==> src/rtl/fractal_sync_req_tx_if.sv <==
// Handshake bundle between a core, the barrier request block and the sync tree.
// The slave modport is the block's view; the master modport is the environment's view.
interface fractal_sync_req_tx_if #(
    parameter int LVL_WIDTH = 4,
    parameter int ID_WIDTH  = 8
);
    logic                 core_req_valid_i;
    logic                 core_req_ready_o;
    logic [LVL_WIDTH-1:0] core_req_lvl_i;
    logic [ID_WIDTH-1:0]  core_req_id_i;
    logic                 core_rsp_valid_o;
    logic                 core_rsp_ready_i;
    logic                 core_rsp_error_o;
    logic                 fsync_req_valid_o;
    logic                 fsync_req_ready_i;
    logic [LVL_WIDTH-1:0] fsync_req_lvl_o;
    logic [ID_WIDTH-1:0]  fsync_req_id_o;
    logic                 fsync_wake_valid_i;
    logic [LVL_WIDTH-1:0] fsync_wake_lvl_i;
    logic [ID_WIDTH-1:0]  fsync_wake_id_i;
    logic                 fsync_wake_error_i;
    logic                 busy_o;

    modport slave (
        input  core_req_valid_i, core_req_lvl_i, core_req_id_i, core_rsp_ready_i,
        input  fsync_req_ready_i, fsync_wake_valid_i, fsync_wake_lvl_i,
        input  fsync_wake_id_i, fsync_wake_error_i,
        output core_req_ready_o, core_rsp_valid_o, core_rsp_error_o,
        output fsync_req_valid_o, fsync_req_lvl_o, fsync_req_id_o, busy_o
    );

    modport master (
        output core_req_valid_i, core_req_lvl_i, core_req_id_i, core_rsp_ready_i,
        output fsync_req_ready_i, fsync_wake_valid_i, fsync_wake_lvl_i,
        output fsync_wake_id_i, fsync_wake_error_i,
        input  core_req_ready_o, core_rsp_valid_o, core_rsp_error_o,
        input  fsync_req_valid_o, fsync_req_lvl_o, fsync_req_id_o, busy_o
    );
endinterface

==> src/rtl/fractal_sync_req_tx.sv <==
// Core-side barrier request engine: forwards one barrier command to the sync tree,
// waits for the matching wake (or a timeout) and returns a completion to the core.
module fractal_sync_req_tx #(
    parameter int LVL_WIDTH      = 4,
    parameter int ID_WIDTH       = 8,
    parameter int TIMEOUT_CYCLES = 1024
) (
    input  logic                 clk_i,
    input  logic                 rst_i,
    fractal_sync_req_tx_if.slave bus
);

    localparam int CNT_RAW  = $clog2(TIMEOUT_CYCLES + 1);
    localparam int CNT_W    = (CNT_RAW < 1) ? 1 : CNT_RAW;
    localparam int LAST_INT = (TIMEOUT_CYCLES == 0) ? 0 : TIMEOUT_CYCLES - 1;
    localparam logic [CNT_W-1:0] CNT_LAST = CNT_W'(LAST_INT);
    localparam logic [CNT_W-1:0] CNT_ONE  = CNT_W'(1);

    typedef enum logic [1:0] {
        IDLE = 2'd0,
        SEND = 2'd1,
        WAIT = 2'd2,
        RESP = 2'd3
    } state_t;

    state_t               state;
    logic [LVL_WIDTH-1:0] lvl_q;
    logic [ID_WIDTH-1:0]  id_q;
    logic                 err_q;
    logic [CNT_W-1:0]     cnt;
    logic                 req_ready_q;
    logic                 rsp_valid_q;
    logic                 fsync_valid_q;
    logic                 busy_q;

    logic wake_match;
    logic timeout_hit;

    assign wake_match  = bus.fsync_wake_valid_i
                      && (bus.fsync_wake_lvl_i == lvl_q)
                      && (bus.fsync_wake_id_i == id_q);
    assign timeout_hit = (TIMEOUT_CYCLES != 0) && (cnt == CNT_LAST);

    always_ff @(posedge clk_i) begin
        if (rst_i) begin
            state         <= IDLE;
            lvl_q         <= '0;
            id_q          <= '0;
            err_q         <= 1'b0;
            cnt           <= '0;
            req_ready_q   <= 1'b1;
            rsp_valid_q   <= 1'b0;
            fsync_valid_q <= 1'b0;
            busy_q        <= 1'b0;
        end else begin
            case (state)
                IDLE: begin
                    if (bus.core_req_valid_i && req_ready_q) begin
                        lvl_q       <= bus.core_req_lvl_i;
                        id_q        <= bus.core_req_id_i;
                        cnt         <= '0;
                        req_ready_q <= 1'b0;
                        busy_q      <= 1'b1;
                        // Level 0 names no tree level, so it fails locally without a request.
                        if (bus.core_req_lvl_i == '0) begin
                            state       <= RESP;
                            err_q       <= 1'b1;
                            rsp_valid_q <= 1'b1;
                        end else begin
                            state         <= SEND;
                            err_q         <= 1'b0;
                            fsync_valid_q <= 1'b1;
                        end
                    end
                end
                SEND: begin
                    if (bus.fsync_req_ready_i) begin
                        state         <= WAIT;
                        cnt           <= '0;
                        fsync_valid_q <= 1'b0;
                    end
                end
                WAIT: begin
                    // A matching wake wins over a timeout expiring in the same cycle.
                    if (wake_match) begin
                        state       <= RESP;
                        err_q       <= bus.fsync_wake_error_i;
                        rsp_valid_q <= 1'b1;
                    end else if (timeout_hit) begin
                        state       <= RESP;
                        err_q       <= 1'b1;
                        rsp_valid_q <= 1'b1;
                    end else if ((TIMEOUT_CYCLES != 0) && (cnt != '1)) begin
                        cnt <= cnt + CNT_ONE;
                    end
                end
                RESP: begin
                    if (bus.core_rsp_ready_i) begin
                        state       <= IDLE;
                        err_q       <= 1'b0;
                        rsp_valid_q <= 1'b0;
                        req_ready_q <= 1'b1;
                        busy_q      <= 1'b0;
                    end
                end
                default: begin
                    state         <= IDLE;
                    req_ready_q   <= 1'b1;
                    rsp_valid_q   <= 1'b0;
                    fsync_valid_q <= 1'b0;
                    busy_q        <= 1'b0;
                end
            endcase
        end
    end

    assign bus.core_req_ready_o  = req_ready_q;
    assign bus.core_rsp_valid_o  = rsp_valid_q;
    assign bus.core_rsp_error_o  = rsp_valid_q & err_q;
    assign bus.fsync_req_valid_o = fsync_valid_q;
    // Command fields are only driven while a request is presented, zero otherwise.
    assign bus.fsync_req_lvl_o   = fsync_valid_q ? lvl_q : '0;
    assign bus.fsync_req_id_o    = fsync_valid_q ? id_q : '0;
    assign bus.busy_o            = busy_q;

endmodule

==> src/flat_wrapper.sv <==
// flat-port wrapper written by rule: the top's interface ports become plain ports
module fractal_sync_req_tx_flat 
#(
    parameter int LVL_WIDTH      = 4,
    parameter int ID_WIDTH       = 8,
    parameter int TIMEOUT_CYCLES = 1024
)
  (clk_i, rst_i, bus_core_req_valid_i, bus_core_req_lvl_i, bus_core_req_id_i, bus_core_rsp_ready_i, bus_fsync_req_ready_i, bus_fsync_wake_valid_i, bus_fsync_wake_lvl_i, bus_fsync_wake_id_i, bus_fsync_wake_error_i, bus_core_req_ready_o, bus_core_rsp_valid_o, bus_core_rsp_error_o, bus_fsync_req_valid_o, bus_fsync_req_lvl_o, bus_fsync_req_id_o, bus_busy_o);
  fractal_sync_req_tx_if #(.LVL_WIDTH(LVL_WIDTH), .ID_WIDTH(ID_WIDTH)) bus_i ();
  input  logic clk_i;
  input  logic rst_i;
  input wire logic [$bits(bus_i.core_req_valid_i)-1:0] bus_core_req_valid_i;
  input wire logic [$bits(bus_i.core_req_lvl_i)-1:0] bus_core_req_lvl_i;
  input wire logic [$bits(bus_i.core_req_id_i)-1:0] bus_core_req_id_i;
  input wire logic [$bits(bus_i.core_rsp_ready_i)-1:0] bus_core_rsp_ready_i;
  input wire logic [$bits(bus_i.fsync_req_ready_i)-1:0] bus_fsync_req_ready_i;
  input wire logic [$bits(bus_i.fsync_wake_valid_i)-1:0] bus_fsync_wake_valid_i;
  input wire logic [$bits(bus_i.fsync_wake_lvl_i)-1:0] bus_fsync_wake_lvl_i;
  input wire logic [$bits(bus_i.fsync_wake_id_i)-1:0] bus_fsync_wake_id_i;
  input wire logic [$bits(bus_i.fsync_wake_error_i)-1:0] bus_fsync_wake_error_i;
  output wire logic [$bits(bus_i.core_req_ready_o)-1:0] bus_core_req_ready_o;
  output wire logic [$bits(bus_i.core_rsp_valid_o)-1:0] bus_core_rsp_valid_o;
  output wire logic [$bits(bus_i.core_rsp_error_o)-1:0] bus_core_rsp_error_o;
  output wire logic [$bits(bus_i.fsync_req_valid_o)-1:0] bus_fsync_req_valid_o;
  output wire logic [$bits(bus_i.fsync_req_lvl_o)-1:0] bus_fsync_req_lvl_o;
  output wire logic [$bits(bus_i.fsync_req_id_o)-1:0] bus_fsync_req_id_o;
  output wire logic [$bits(bus_i.busy_o)-1:0] bus_busy_o;
  assign bus_i.core_req_valid_i = bus_core_req_valid_i;
  assign bus_i.core_req_lvl_i = bus_core_req_lvl_i;
  assign bus_i.core_req_id_i = bus_core_req_id_i;
  assign bus_i.core_rsp_ready_i = bus_core_rsp_ready_i;
  assign bus_i.fsync_req_ready_i = bus_fsync_req_ready_i;
  assign bus_i.fsync_wake_valid_i = bus_fsync_wake_valid_i;
  assign bus_i.fsync_wake_lvl_i = bus_fsync_wake_lvl_i;
  assign bus_i.fsync_wake_id_i = bus_fsync_wake_id_i;
  assign bus_i.fsync_wake_error_i = bus_fsync_wake_error_i;
  assign bus_core_req_ready_o = bus_i.core_req_ready_o;
  assign bus_core_rsp_valid_o = bus_i.core_rsp_valid_o;
  assign bus_core_rsp_error_o = bus_i.core_rsp_error_o;
  assign bus_fsync_req_valid_o = bus_i.fsync_req_valid_o;
  assign bus_fsync_req_lvl_o = bus_i.fsync_req_lvl_o;
  assign bus_fsync_req_id_o = bus_i.fsync_req_id_o;
  assign bus_busy_o = bus_i.busy_o;
  fractal_sync_req_tx #(.LVL_WIDTH(LVL_WIDTH), .ID_WIDTH(ID_WIDTH), .TIMEOUT_CYCLES(TIMEOUT_CYCLES)) u_core (.clk_i(clk_i), .rst_i(rst_i), .bus(bus_i));
endmodule
==> config.mk <==
export PLATFORM = asap7
export DESIGN_NAME = fractal_sync_req_tx_flat
export DESIGN_NICKNAME = d
export VERILOG_FILES = /design/src/rtl/fractal_sync_req_tx_if.sv /design/src/rtl/fractal_sync_req_tx.sv /design/src/flat_wrapper.sv
export SDC_FILE = /design/constraint.sdc
export NUM_CORES = 1
export LEC_CHECK = 0
export BUFFER_PORTS_ARGS = -buffer_cell BUFx3_ASAP7_75t_R
export CAP_MARGIN = 20
export CORE_ASPECT_RATIO = 1.25
export CORE_MARGIN = 2.5
export CORE_UTILIZATION = 45
export CORNER = BC
export CTS_CLUSTER_SIZE = 24
export DETAILED_ROUTE_END_ITERATION = 12
export PLACE_DENSITY = 0.69
export REMOVE_ABC_BUFFERS = 1
export SYNTH_ARGS = -nofsm -noshare
export SYNTH_HDL_FRONTEND = slang
export SYNTH_SLANG_ARGS = --single-unit
==> constraint.sdc <==
# times in ps, capacitances in fF
create_clock -name clk_i -period 430 [get_ports clk_i]
set_input_delay 86 -clock clk_i [delete_from_list [all_inputs] [get_ports clk_i]]
set_output_delay 86 -clock clk_i [all_outputs]
set_load 2 [all_outputs]
==> asap7_excerpts/config.mk <==
# Some lines of asap7/config.mk
# The design's config.mk overrides what is set with ?=.
export DONT_USE_CELLS          = *x1p*_ASAP7* *xp*_ASAP7*
export DONT_USE_CELLS          += SDF* ICG*
export PLACE_DENSITY ?= 0.60
export MIN_ROUTING_LAYER       ?= M2
export MIN_CLK_ROUTING_LAYER   ?= M4
export MAX_ROUTING_LAYER       ?= M7
==> asap7_excerpts/tech.lef <==
# Some lines of asap7/lef/asap7_tech_1x_201209.lef
LAYER M1
  TYPE ROUTING ;
  DIRECTION VERTICAL ;
  PITCH 0.036 ;
  WIDTH 0.018 ;
END M1
LAYER M2
  TYPE ROUTING ;
  DIRECTION HORIZONTAL ;
  WIDTH 0.018 ;
  PITCH 0.045 0.036 ;
END M2
LAYER M3
  TYPE ROUTING ;
  DIRECTION VERTICAL ;
  PITCH 0.036 ;
  WIDTH 0.018 ;
END M3
LAYER M4
  TYPE ROUTING ;
  DIRECTION HORIZONTAL ;
  PITCH 0.048 ;
  WIDTH 0.024 ;
END M4
LAYER M5
  TYPE ROUTING ;
  DIRECTION VERTICAL ;
  PITCH 0.048 ;
  WIDTH 0.024 ;
END M5
LAYER M6
  TYPE ROUTING ;
  DIRECTION HORIZONTAL ;
  PITCH 0.064 ;
  WIDTH 0.032 ;
END M6
LAYER M7
  TYPE ROUTING ;
  DIRECTION VERTICAL ;
  PITCH 0.064 ;
  WIDTH 0.032 ;
  TYPE ROUTING ;
  DIRECTION VERTICAL ;
END M7
# Some lines of asap7/lef/asap7sc7p5t_28_R_1x_220121a.lef
SITE asap7sc7p5t
  CLASS CORE ;
  SIZE 0.054 BY 0.270 ;
END asap7sc7p5t
==> asap7_excerpts/setRC.tcl <==
# Some lines of asap7/setRC.tcl
# Resistance in kohm and capacitance in fF, per um of wire. Final timing uses extracted values instead.
set_layer_rc -layer M2 -resistance 4.62311E-02 -capacitance 1.84542E-01
set_layer_rc -layer M3 -resistance 3.63251E-02 -capacitance 1.53955E-01
set_layer_rc -layer M4 -resistance 2.03083E-02 -capacitance 1.89434E-01
set_layer_rc -layer M5 -resistance 1.93005E-02 -capacitance 1.71593E-01
set_layer_rc -layer M6 -resistance 1.18619E-02 -capacitance 1.76146E-01
set_layer_rc -layer M7 -resistance 1.25311E-02 -capacitance 1.47030E-01
set_wire_rc -signal -resistance 3.23151E-02 -capacitance 1.73323E-01
set_wire_rc -clock -resistance 5.13971E-02 -capacitance 1.44549E-01
==> asap7_excerpts/cells.lib <==
/* An excerpt, not the whole library; the values are those that the flow read. Cells: for some kinds
   of gate, the type with the most instances after synthesis of the first run. Some cells of the
   worst setup path after layout of the first run are included. Some of that path's arcs have their
   delay table, with only the index points near the path's slews and loads. Units and nominal
   conditions, the same in each file, are given once. Other cells, attributes and tables are
   omitted. */
/* asap7/lib/NLDM/asap7sc7p5t_INVBUF_RVT_FF_nldm_220122.lib.gz */
library (asap7sc7p5t_INVBUF_RVT_FF_nldm_211120) {
  delay_model : table_lookup;
  capacitive_load_unit (1,ff);
  leakage_power_unit : "1pW";
  time_unit : "1ps";
  voltage_unit : "1V";
  nom_temperature : 0;
  nom_voltage : 0.77;
  operating_conditions (PVT_0P77V_0C) {
    process : 1;
    temperature : 0;
    voltage : 0.77;
  }
  lu_table_template (delay_template_7x7_x1) {
    variable_1 : input_net_transition;
    variable_2 : total_output_net_capacitance;
  }
  cell (BUFx3_ASAP7_75t_R) {
    area : 0.08748;
    pin (Y) {
      direction : output;
      function : "A";
      max_capacitance : 92.16;
      timing () {
        related_pin : "A";
        timing_sense : positive_unate;
        timing_type : combinational;
        cell_fall (delay_template_7x7_x1) {
          index_1 ("20, 40");
          index_2 ("1.44, 2.88, 5.76");
          values ( \
            "16.8735, 18.4813, 21.196", \
            "21.4569, 23.1935, 26.0286" \
          );
        }
      }
    }
    pin (A) {
      direction : input;
      capacitance : 0.693513;
    }
  }
  cell (INVx1_ASAP7_75t_R) {
    area : 0.04374;
    leakage_power () {
      value : 32.6162;
    }
    pin (Y) {
      direction : output;
      function : "!A";
      max_capacitance : 46.08;
    }
    pin (A) {
      direction : input;
      capacitance : 0.683716;
    }
  }
}
/* asap7/lib/NLDM/asap7sc7p5t_SIMPLE_RVT_FF_nldm_211120.lib.gz */
library (asap7sc7p5t_SIMPLE_RVT_FF_nldm_250407) {
  lu_table_template (delay_template_7x7) {
    variable_1 : input_net_transition;
    variable_2 : total_output_net_capacitance;
  }
  cell (NAND2x1_ASAP7_75t_R) {
    area : 0.08748;
    cell_leakage_power : 73.0228;
    leakage_power () {
      value : 73.0228;
    }
    pin (Y) {
      direction : output;
      function : "(!A) + (!B)";
      max_capacitance : 46.08;
    }
    pin (A) {
      direction : input;
      capacitance : 1.07898;
    }
    pin (B) {
      direction : input;
      capacitance : 1.08055;
    }
  }
  cell (NOR2x1_ASAP7_75t_R) {
    area : 0.08748;
    cell_leakage_power : 45.8729;
    leakage_power () {
      value : 45.8729;
    }
    pin (Y) {
      direction : output;
      function : "(!A * !B)";
      max_capacitance : 46.08;
      timing () {
        related_pin : "A";
        timing_sense : negative_unate;
        timing_type : combinational;
        cell_fall (delay_template_7x7) {
          index_1 ("80, 160");
          index_2 ("0.72, 1.44");
          values ( \
            "18.0619, 21.9238", \
            "23.8376, 28.8276" \
          );
        }
      }
    }
    pin (A) {
      direction : input;
      capacitance : 1.08944;
    }
    pin (B) {
      direction : input;
      capacitance : 1.10419;
    }
  }
}
/* asap7/lib/NLDM/asap7sc7p5t_SEQ_RVT_FF_nldm_220123.lib */
library (asap7sc7p5t_SEQ_RVT_FF_nldm_220123) {
  lu_table_template (delay_template_7x7) {
    variable_1 : input_net_transition;
    variable_2 : total_output_net_capacitance;
  }
  cell (DFFHQNx1_ASAP7_75t_R) {
    area : 0.2916;
    leakage_power () {
      value : 150.698;
    }
    pin (QN) {
      direction : output;
      function : "IQN";
      max_capacitance : 46.08;
      timing () {
        related_pin : "CLK";
        timing_sense : non_unate;
        timing_type : rising_edge;
        cell_rise (delay_template_7x7) {
          index_1 ("10, 20, 40, 80");
          index_2 ("5.76, 11.52, 23.04");
          values ( \
            "53.2093, 69.1807, 99.5755", \
            "55.7888, 71.7458, 102.15", \
            "59.4977, 75.4545, 105.863", \
            "64.3239, 80.2705, 110.691" \
          );
        }
      }
    }
    pin (CLK) {
      direction : input;
      capacitance : 0.52201;
    }
    pin (D) {
      direction : input;
      capacitance : 0.62135;
    }
    ff (IQN,IQNN) {
      clocked_on : "CLK";
      next_state : "!D";
    }
  }
}
# == After elaboration in Yosys (flattened, before gate mapping) ==
# Index checks and enable logic that the tools add are counted.
# word_totals
register_bits,30
in_bits,31
output_inout_bits,17
# op_classes
eq_ne,16
reduce_logical,16
bitwise,1
muxes,34
add_sub_neg,1
# op_table
cell,n
$mux W11,5
$pmux W11 S3,1
$mux W1,14
$mux W2,6
$reduce_and A4 Y1,3
$add A11 B1 Y11 const B,1
$eq A11 B10 Y1 const B,1
$ne A11 B11 Y1 const B,1
$ne A2 B2 Y1 const B,5
$eq A8 B8 Y1,1
$mux W8,1
$pmux W2 S4,1
$ne A2 B1 Y1 const B,3
$pmux W1 S2,3
$pmux W1 S3,2
$reduce_and A6 Y1,1
$reduce_bool A3 Y1,2
$reduce_and A5 Y1,1
$eq A2 B2 Y1 const B,2
$eq A4 B4 Y1,1
$logic_not A4 Y1,1
$mux W4,1
$reduce_bool A2 Y1,2
$logic_and A1 B1 Y1,3
6 further kinds,6

# == Depth between registers and ports, before layout ==
# Gate-level depths: netlist of the first run.
# logic_depth
ltp_word,5
mapped_depth,8

# == Worst setup path after synthesis of the first run ==
# Ideal clock, no wire load.
# synth_timing
kind,input-to-reg
start,in bus_fsync_wake_id_i[2]
end,reg u_core.cnt[7]
t_required_ps,414.7
n_path_buf,1
slack_ps,174.2
path_stages,7
t_arrival_ps,240.6
setup_time_ps,15.3
cell_sequence,XNOR2x2 > OR5x1 > OR4x1 > AO21x1 > BUFx6f > NAND2x1 > AO32x2
# synth_between
elab_chain_cells,4
# synth_rtl
element,line_no,source
start: declaration,flat_wrapper.sv:19,input wire logic [$bits(bus_i.fsync_wake_id_i)-1:0] bus_fsync_wake_id_i;
$eq A8 B8 Y1,fractal_sync_req_tx.sv:41,&& (bus.fsync_wake_id_i == id_q);
$logic_and A1 B1 Y1,fractal_sync_req_tx.sv:41,
$ne A2 B2 Y1 (no source line),-,
$reduce_and A6 Y1 (no source line),-,
end signal: assignment,fractal_sync_req_tx.sv:94,cnt <= cnt + CNT_ONE;
end: declaration,fractal_sync_req_tx.sv:30,logic [CNT_W-1:0] cnt;
# Every way passes these cells.
# A chain may end at the register's enable or synchronous reset.

# == Final worst setup path of the first run ==
# layout_timing
start,"reg u_core.fsync_valid_q, in the netlist u_core.bus.fsync_req_valid_o"
end,out bus_fsync_req_id_o[3]
# layout_between
elab_chain_cells,1
# layout_rtl
element,line_no,source
start: declaration,fractal_sync_req_tx.sv:33,logic fsync_valid_q;
start signal: assignment,fractal_sync_req_tx.sv:53,fsync_valid_q <= 1'b0;
start signal: assignment,fractal_sync_req_tx.sv:72,fsync_valid_q <= 1'b1;
start signal: assignment,fractal_sync_req_tx.sv:80,fsync_valid_q <= 1'b0;
$mux W8,fractal_sync_req_tx.sv:123,assign bus.fsync_req_id_o = fsync_valid_q ? id_q : '0;
end: declaration,flat_wrapper.sv:26,output wire logic [$bits(bus_i.fsync_req_id_o)-1:0] bus_fsync_req_id_o;
# Every way passes these cells.

# == The excerpt's cells in the synthesized netlist of the first run ==
# synth_cell_usage
cell,n,total_area_um2
DFFHQNx1,30,8.748
NOR2x1,24,2.100
INVx1,20,0.875
NAND2x1,19,1.662
other types (35),129,15.134
all cells,222,28.518

# == Worst setup path after layout of the first run, arc by arc ==
# With extracted wires. A load is pins plus wire; the timer also models wire resistance, so a delay can differ from the table's value at that load.
# layout_launch
kind,reg-to-output
launch_clk_at_ps,37.3
# layout_arcs
cell,pins,edge_in_out,wire_delay_in_ps,input_transition_ps,output_load_fF,cell_delay_ps
DFFHQNx1,CLK to QN,rise to rise,0.0,23.3,16.95,85.0
NOR2x1,A to Y,rise to fall,4.2,112.3,0.83,21.0
BUFx3,A to Y,fall to fall,0.1,24.3,2.22,18.6
# layout_path_end
t_arrival_ps,166.4
t_required_ps,344.0
slack_ps,177.6

==> impl_metrics.env, run 1 <==
export IMPL_period_share_pct=58.7
export IMPL_min_path_cells=1
export IMPL_slowest_stage="DFFHQNx1"
export IMPL_endpoint_kind="primary output"
export IMPL_io_buffers=47
export IMPL_reg2regPathDepth=4
export IMPL_clockBufferDepth=2
export IMPL_layout_drive_gt1_share_pct=42.1
export IMPL_p_leak_nw=20.3
export IMPL_mostFrequentLayoutCells="BUFx3 (47), DFFHQNx1 (30), NOR2x1 (24)"
export IMPL_clock_sinks=30
export IMPL_seqCellArea_um2=8.75
export IMPL_max_stage_delay_ps=85
export IMPL_fmax_mhz=3960
export IMPL_cts_root_buffer="BUFx2"
export IMPL_dr_pass1_iters=3
export IMPL_syn2layout_area_growth_pct=19.8
export IMPL_crit_arrival_ps=166
export IMPL_n_antenna_cell=0
export IMPL_fp_dieW_um=12.1
export IMPL_avgSynthCellArea_um2=0.128
export IMPL_finalPower_mw=0.485
export IMPL_path_buf_inv=1
export IMPL_final_setup_viol_count=0
export IMPL_worstPathMaxFanout=14
export IMPL_critPathRequiredTime_ps=344
export IMPL_reg2reg_to="u_core.id_q[4]"
export IMPL_syn_area_um2=28.5
export IMPL_wl_m3_um=295
export IMPL_dpl_worst_slack_ps=149
export IMPL_grt_total_usage_pct=4.55
export IMPL_grt_overflow=0
export IMPL_power_density_nw_per_um2=14200
export IMPL_hp_class="reg -> reg"
export IMPL_period_needed_ps=252
export IMPL_cts_resized=0
export IMPL_fin_util_pct=55.9
export IMPL_io_pins=48
export IMPL_syn_inst=222
export IMPL_placement_rows=32
export IMPL_relSlewSlack_pct=49.0
export IMPL_start_kind="flip-flop"
export IMPL_hold_viol=0
export IMPL_final_common_cell="BUFx3"
export IMPL_grt_pass1_vias=2094
export IMPL_postCtsSetupBuffers=0
export IMPL_min_delay_start="u_core.bus.core_rsp_valid_o"
export IMPL_cts_inserted_buffers=5
export IMPL_path_class="reg -> out"
export IMPL_drtIter0Drc=47
export IMPL_holdPathEnd="u_core.bus.core_rsp_valid_o"
export IMPL_htreeDepth=2
export IMPL_yosysSeqAreaShare_pct=30.7
export IMPL_run_status="completed"
export IMPL_synth_seq_cells=30
export IMPL_slew_violations=0
export IMPL_gp_congestion=0.537
export IMPL_post_route_drc_count=0
export IMPL_finalClockSkew_ps=3.86
export IMPL_grt_start_max_net_pins=27
export IMPL_tritoncts="built"
export IMPL_cap_viol_max_count=0
export IMPL_setup_tns_ps=0
export IMPL_cts_reportedPaths_clkPinSlew_ps=25
export IMPL_setup_ws_ps=178
export IMPL_hpwl_um=509
export IMPL_nFillCells=344
export IMPL_ys_types=39
export IMPL_cts_hold_buf=0
export IMPL_yosysWarnings=1
export IMPL_die_area_um2=168
export IMPL_vias_per_cell=6.36
export IMPL_routedWlPerCell_um=1.90
export IMPL_dr_wl_m4_um=59
export IMPL_cp_cell_sequence="NOR2x1, BUFx3"
export IMPL_clk_insertion_delay_late_ps=38
export IMPL_cp_top_family="flip-flops"
export IMPL_wirelength_m2_um=214
export IMPL_worst_ir_drop_vdd_uv=2830
export IMPL_grt_setup_unrepaired="false"
export IMPL_reg2reg_from="u_core.state[0]"
export IMPL_fin_nets=296
export IMPL_wl_um=628
export IMPL_multiInputGateArea_um2=17.9
export IMPL_grt_first_pass_wirelength_um=1010
export IMPL_reg2reg_slack_ps=182
export IMPL_vias=2099
export IMPL_start_util_pct=46.7
export IMPL_antenna_left=0
export IMPL_die_h_um=13.9
export IMPL_core_um2=61.1
export IMPL_worst_slew_pin_slew_ps=163
## final cells by class
cell class / instances / area share [%]
multi-input cells: 161 / 52.5
flip-flops and latches: 30 / 25.6
repair buffers: 47 / 12.0
well taps: 64 / 5.46
inverters: 20 / 2.56
clock buffers: 6 / 1.41
clock inverters: 2 / 0.427
## Yosys cell counts
master    number  area (um^2)
XNOR2x2        6        0.962
AO32x2         1        0.131
AO32x1         1        0.117
OA21x2         7        0.714
OR4x2          2        0.233
AO221x1        1        0.146
NOR3x2         1        0.292
OR4x1          5        0.510
XNOR2x1        1        0.175
AO211x2        1        0.233
BUFx6f         2        0.292
AND2x2         5        0.437
NAND2x1       19         1.66
OR2x2          6        0.525
AO21x1        13         1.14
OR5x1          2        0.233
OA211x2       16         1.87
BUFx2          9        0.656
NOR2x1        24         2.10
DFFHQNx1      30         8.75
OR3x1          8        0.700
NOR3x1         3        0.481
AO221x2        2        0.321
NAND3x1        2        0.321
AND3x1         2        0.175
OAI22x1        1        0.146
AO22x1         1        0.131
XOR2x2         2        0.321
AND4x1         2        0.204
OA22x2         1        0.146
AO222x2        1        0.175
AND5x1         1        0.117
OR2x4          2        0.233
OR3x2          2        0.204
OAI21x1        3        0.350
AOI21x1        8        0.933
AOI211x1       7         1.22
INVx1         20        0.875
NAND2x2        2        0.292
## metrics by stage
stage	instances	area [um^2]	hold slack, ps
after floorplan	211	27.6	39.0
after global placement	322	33.5	40.5
after detailed placement	322	33.5	40.9
after CTS	330	34.2	41.6
after global routing	330	34.2	43.6
final	330	34.2	41.2
## state kept, by name, summed over array words and instances (netlist names)
name and cells:
u_core.err_q 1, u_core.bus.busy_o 1, u_core.lvl_q 4, u_core.bus.core_rsp_valid_o 1
u_core.state 2, u_core.bus.fsync_req_valid_o 1, u_core.bus.core_req_ready_o 1, u_core.id_q 8
u_core.cnt 11
## metal layers
layer / up-vias / track usage, % / share of wire, %
M1: 867 / - / -
M2: 1105 / 8.17 / 34
M3: 93 / 8.61 / 47
M4: 34 / 2.72 / 9.4
M5: 0 / 2.92 / 9.2
M6: 0 / 0 / 0
M7: - / 0 / 0
## where the power goes
part | leakage, nW | switching (mW) | internal [mW] | total (mW)
combinational | 15.0 | 0.105 | 0.121 | 0.227
clock | 0.402 | 0.0398 | 0.0237 | 0.0635
sequential | 4.86 | 0.0476 | 0.147 | 0.195
total | 20.3 | 0.192 | 0.292 | 0.485
## how the worst max path moves through the flow
stage	start	to	slack (ps)	cells past startpoint
3_3_place_gp	bus_fsync_wake_id_i[2]	u_core.cnt[7]	151	7
3_5_place_dp	bus_fsync_wake_id_i[2]	u_core.cnt[7]	149	7
4_1_cts	u_core.bus.fsync_req_valid_o	bus_fsync_req_lvl_o[2]	176	2
6_report	u_core.bus.fsync_req_valid_o	bus_fsync_req_id_o[3]	178	2
5_1_grt	u_core.bus.fsync_req_valid_o	bus_fsync_req_lvl_o[2]	170	2
2_1_floorplan	bus_fsync_wake_id_i[2]	u_core.cnt[7]	171	6
## cell families after synthesis
logic type	share of synthesized area (%)
buffers and inverters	6.39
flip-flops	30.7
AND/OR/NAND/NOR	30.6
XOR/XNOR	5.11
AO/OA/AOI/OAI	27.2
Power figures use the tool's default switching activity.
==> run 2: changes to the inputs <==
==> constraint.sdc (replaced) <==
# times in ps, capacitances in fF
create_clock -name clk_i -period 250 [get_ports clk_i]
set_input_delay 50 -clock clk_i [delete_from_list [all_inputs] [get_ports clk_i]]
set_output_delay 50 -clock clk_i [all_outputs]
set_load 2 [all_outputs]
==> run 2 against run 1 <==
Effect of this change: sequential power rose by 61%; cell count increased by 3.6%; wire length up 3.7%; critical path depth up 4; clock skew shrank 0.55 ps; worst setup slack lost 160 ps; combinational power rose by 91%; critical endpoint is now u_core.cnt[7]; largest power group unchanged; highest routed layer unchanged.
==> impl_metrics.env, run 2 (same netlist as run 1, synthesis figures left out) <==
export IMPL_p_leak_nw=21.9
export IMPL_reg2regPathDepth=6
export IMPL_start_util_pct=46.7
export IMPL_clockBufferDepth=2
export IMPL_tritoncts="built"
export IMPL_io_buffers=47
export IMPL_htreeDepth=2
export IMPL_largest_reg_flops=11
export IMPL_grt_overflow=0
export IMPL_period_share_pct=92.6
export IMPL_cts_root_buffer="BUFx2"
export IMPL_final_setup_viol_count=0
export IMPL_vias_per_cell=6.32
export IMPL_top_register="u_core.cnt"
export IMPL_crit_arrival_ps=261
export IMPL_holdPathEnd="u_core.id_q[2]"
export IMPL_grt_total_usage_pct=4.67
export IMPL_worst_slew_pin_slew_ps=114
export IMPL_die_h_um=13.9
export IMPL_hold_viol=0
export IMPL_relSlewSlack_pct=64.4
export IMPL_largestRegisters="u_core.cnt (11), u_core.id_q (8), u_core.lvl_q (4)"
export IMPL_fmax_mhz=4320
export IMPL_hp_class="in -> reg"
export IMPL_min_path_cells=2
export IMPL_finalClockSkew_ps=3.31
export IMPL_core_um2=61.1
export IMPL_grt_start_max_net_pins=27
export IMPL_reg2reg_slack_ps=18
export IMPL_reg2reg_to="u_core.cnt[7]"
export IMPL_antenna_left=0
export IMPL_cts_hold_buf=0
export IMPL_n_antenna_cell=0
export IMPL_min_delay_start="bus_core_req_id_i[2]"
export IMPL_post_route_drc_count=0
export IMPL_gp_congestion=0.534
export IMPL_cts_reportedPaths_clkPinSlew_ps=21
export IMPL_power_density_nw_per_um2=24900
export IMPL_io_pins=48
export IMPL_layout_drive_gt1_share_pct=44.6
export IMPL_start_kind="flip-flop"
export IMPL_postCtsSetupBuffers=0
export IMPL_dr_pass1_iters=4
export IMPL_grt_setup_unrepaired="false"
export IMPL_clk_insertion_delay_late_ps=37
export IMPL_endpoint_kind="flip-flop"
export IMPL_mostFrequentLayoutCells="BUFx3 (59), DFFHQNx1 (30), NOR2x1 (24)"
export IMPL_cts_resized=0
export IMPL_worstPathMaxFanout=7
export IMPL_hpwl_um=523
export IMPL_placed_cells=334
export IMPL_clock_sinks=30
export IMPL_worst_ir_drop_vdd_uv=4570
export IMPL_critPathRequiredTime_ps=279
export IMPL_slew_violations=0
export IMPL_setup_tns_ps=0
export IMPL_cts_inserted_buffers=5
export IMPL_run_status="completed"
export IMPL_vias=2161
export IMPL_drtIter0Drc=49
export IMPL_grt_first_pass_wirelength_um=1030
export IMPL_placement_rows=32
export IMPL_stdcell_count=342
export IMPL_grt_pass1_vias=2173
export IMPL_cap_viol_max_count=0
export IMPL_fin_nets=308
export IMPL_syn2layout_area_growth_pct=24.1
export IMPL_reg2reg_from="u_core.id_q[2]"
export IMPL_die_area_um2=168
export IMPL_final_common_cell="BUFx3"
export IMPL_path_class="reg -> reg"
export IMPL_wl_um=651
export IMPL_routedWlPerCell_um=1.90
export IMPL_period_needed_ps=232
export IMPL_fp_dieW_um=12.1
export IMPL_nFillCells=363
## run 2: cell count changes in the layout (fill, tap and decap cells not counted), sizes merged
cell,change
BUF,+14
INV,-2
## run 2: metrics by stage
stage	utilization [%]	hold slack (ps)	setup slack (ps)	cell area, um^2	total power, mW
2_1_floorplan	-	39.0	26.7	27.6	0.646
5_1_grt	57.9	27.2	9.71	35.4	0.911
6_report	57.9	29.9	18.4	35.4	0.880
3_3_place_gp	56.6	40.6	7.19	34.6	0.753
3_5_place_dp	56.6	40.7	6.85	34.6	0.755
4_1_cts	57.9	28.9	18.9	35.4	0.884
## run 2: critical path, cell delays in order, from the launching register on
cell	delay [ps]
DFFHQNx1	49
XNOR2x2	30
OR5x1	32
OR4x1	38
AO21x1	34
NAND2x1	15
AO32x2	22
## run 2: routing by layer
layer	vias to the layer above	global-route usage (%)	wire length, um	part of all wire, %
M1	890	-	-	-
M6	0	0	0	0
M3	98	9.30	307	47
M5	0	2.78	56	8.6
M2	1140	8.05	221	34
M7	-	0	0	0
M4	33	2.76	65	10
## run 2: final cells by class
cell class / count / area (um^2) / share of cell area (%)
tap: 64 / 1.87 / 5.27
clock buffer: 8 / 0.787 / 2.22
timing repair buffer: 59 / 5.16 / 14.6
inverter: 20 / 0.875 / 2.47
multi-input combinational: 161 / 17.9 / 50.7
sequential: 30 / 8.75 / 24.7
## run 2: how the worst max path moves through the flow
stage                                 from             to  slack (ps)  cells after the start
floorplan           bus_fsync_wake_id_i[2]  u_core.cnt[7]          27                      6
global placement    bus_fsync_wake_id_i[2]  u_core.cnt[7]           7                      7
detailed placement  bus_fsync_wake_id_i[2]  u_core.cnt[7]           7                      7
CTS                         u_core.id_q[2]  u_core.cnt[7]          19                      6
global route                u_core.id_q[2]  u_core.cnt[7]          10                      6
finish                      u_core.id_q[2]  u_core.cnt[7]          18                      6
## run 2: report_power, final
group,total (mW),switching (mW),leakage [nW],internal (mW)
Combinational,0.433,0.208,16.4,0.225
Sequential,0.314,0.0611,4.86,0.253
Clock,0.133,0.0647,0.576,0.0683
Total,0.880,0.334,21.9,0.546
==> run 3: changes to the inputs <==
--- a/config.mk
+++ b/config.mk
@@ -5,15 +5,15 @@
 export SDC_FILE = /design/constraint.sdc
 export NUM_CORES = 1
 export LEC_CHECK = 0
-export BUFFER_PORTS_ARGS = -buffer_cell BUFx3_ASAP7_75t_R
 export CAP_MARGIN = 20
 export CORE_ASPECT_RATIO = 1.25
 export CORE_MARGIN = 2.5
-export CORE_UTILIZATION = 45
+export CORE_UTILIZATION = 56
 export CORNER = BC
 export CTS_CLUSTER_SIZE = 24
 export DETAILED_ROUTE_END_ITERATION = 12
-export PLACE_DENSITY = 0.69
+export DONT_BUFFER_PORTS = 1
+export PLACE_DENSITY = 0.74
 export REMOVE_ABC_BUFFERS = 1
 export SYNTH_ARGS = -nofsm -noshare
 export SYNTH_HDL_FRONTEND = slang
==> run 3 against run 2 <==
Effect of this change: flip-flop and latch count unchanged; clock power is 9% higher; cell count shrank 16%; register-to-register slack hardly changed; fmax rose by 0.39%; wire length decreased by 4.8%; non-clock buffer count shrank 47; core utilization is 7.2 points higher; clock-buffer cell count shrank 1; die area decreased by 12%.
==> impl_metrics.env, run 3 (same netlist as run 1, synthesis figures left out) <==
export IMPL_run_status="completed"
export IMPL_crit_arrival_ps=262
export IMPL_postCtsSetupBuffers=0
export IMPL_worst_ir_drop_vdd_uv=4930
export IMPL_vias=2015
export IMPL_layout_drive_gt1_share_pct=33.0
export IMPL_wl_um=620
export IMPL_mostFrequentLayoutCells="DFFHQNx1 (30), NOR2x1 (24), INVx1 (20)"
export IMPL_largest_reg_flops=11
export IMPL_hpwl_um=502
export IMPL_setup_tns_ps=0
export IMPL_die_h_um=13.0
export IMPL_dr_pass1_iters=3
export IMPL_die_area_um2=148
export IMPL_worst_slew_pin_slew_ps=112
export IMPL_fp_dieW_um=11.4
export IMPL_critPathRequiredTime_ps=281
export IMPL_cap_viol_max_count=0
export IMPL_path_class="reg -> reg"
export IMPL_top_register="u_core.cnt"
export IMPL_fin_util_pct=65.1
export IMPL_antenna_left=0
export IMPL_worstPathMaxFanout=7
export IMPL_n_antenna_cell=0
export IMPL_tritoncts="built"
export IMPL_placement_rows=28
export IMPL_hold_viol=0
export IMPL_grt_pass1_vias=1951
export IMPL_grt_total_usage_pct=5.18
export IMPL_grt_overflow=0
export IMPL_cts_hold_buf=0
export IMPL_largestRegisters="u_core.cnt (11), u_core.id_q (8), u_core.lvl_q (4)"
export IMPL_fin_nets=261
export IMPL_p_leak_nw=18.4
export IMPL_cts_root_buffer="BUFx2"
export IMPL_start_kind="flip-flop"
export IMPL_final_common_cell="DFFHQNx1"
export IMPL_slew_violations=0
export IMPL_htreeDepth=2
export IMPL_syn2layout_area_growth_pct=9.00
export IMPL_routedWlPerCell_um=2.17
export IMPL_vias_per_cell=7.05
export IMPL_cts_inserted_buffers=5
export IMPL_cts_resized=0
export IMPL_endpoint_kind="flip-flop"
export IMPL_drtIter0Drc=26
export IMPL_clock_sinks=30
export IMPL_post_route_drc_count=0
export IMPL_start_util_pct=59.7
export IMPL_grt_first_pass_wirelength_um=940
export IMPL_period_share_pct=92.3
export IMPL_final_setup_viol_count=0
export IMPL_gp_congestion=0.514
export IMPL_clk_insertion_delay_late_ps=38
export IMPL_grt_start_max_net_pins=25
export IMPL_clockBufferDepth=2
export IMPL_fmax_mhz=4330
export IMPL_io_buffers=0
export IMPL_period_needed_ps=231
export IMPL_core_um2=47.8
export IMPL_grt_setup_unrepaired="false"
export IMPL_relSlewSlack_pct=64.8
export IMPL_power_density_nw_per_um2=27100
export IMPL_hp_class="in -> reg"
export IMPL_io_pins=48
export IMPL_finalClockSkew_ps=3.46
export IMPL_cts_reportedPaths_clkPinSlew_ps=23
-- run 3: routing by layer --
layer,GRT usage (%),vias to the layer above,wire (um)
M1,-,795,-
M2,7.92,1048,183
M3,10.3,134,291
M4,4.07,38,85
M5,3.28,0,60
M6,0,0,0
M7,0,-,0
-- run 3: path summary, 6_finish.rpt --
kind,start,endpoint,slack (ps),cells after the start
worst min register to register,u_core.bus.core_rsp_valid_o,u_core.bus.core_rsp_valid_o,41,1
worst max register to register,u_core.id_q[2],u_core.cnt[7],19,6
worst max-delay path,u_core.id_q[2],u_core.cnt[7],19,6
worst min-delay path,rst_i,u_core.cnt[8],7,1
-- run 3: critical path, stage by stage (launching register included) --
cell and delay, ps:
DFFHQNx1 49, XNOR2x2 29, OR5x1 32, OR4x1 38, AO21x1 35, NAND2x1 16
AO32x2 23
-- run 3: power by group --
| part | switching, mW | leakage [nW] | internal (mW) |
|---|---|---|---|
| Combinational | 0.192 | 12.9 | 0.188 |
| Clock | 0.0648 | 0.674 | 0.0806 |
| Sequential | 0.0645 | 4.86 | 0.253 |
-- run 3: layout make-up --
type / count / area [um^2]
multi-input combinational: 161 / 17.9
fill: 270 / 16.7
sequential: 30 / 8.75
tap: 56 / 1.63
timing repair buffer: 12 / 1.05
inverter: 20 / 0.875
clock buffer: 7 / 0.831
-- run 3: per-stage QoR --
stage	total power, mW	std cells	area (um^2)	hold WS (ps)	setup slack [ps]
3_5_place_dp	0.705	279	30.3	40.6	16.0
4_1_cts	0.845	286	31.1	5.26	19.4
6_report	0.843	286	31.1	7.03	19.3
2_1_floorplan	0.646	211	27.6	39.0	26.7
5_1_grt	0.871	286	31.1	3.99	14.8
3_3_place_gp	0.699	279	30.3	40.3	19.2
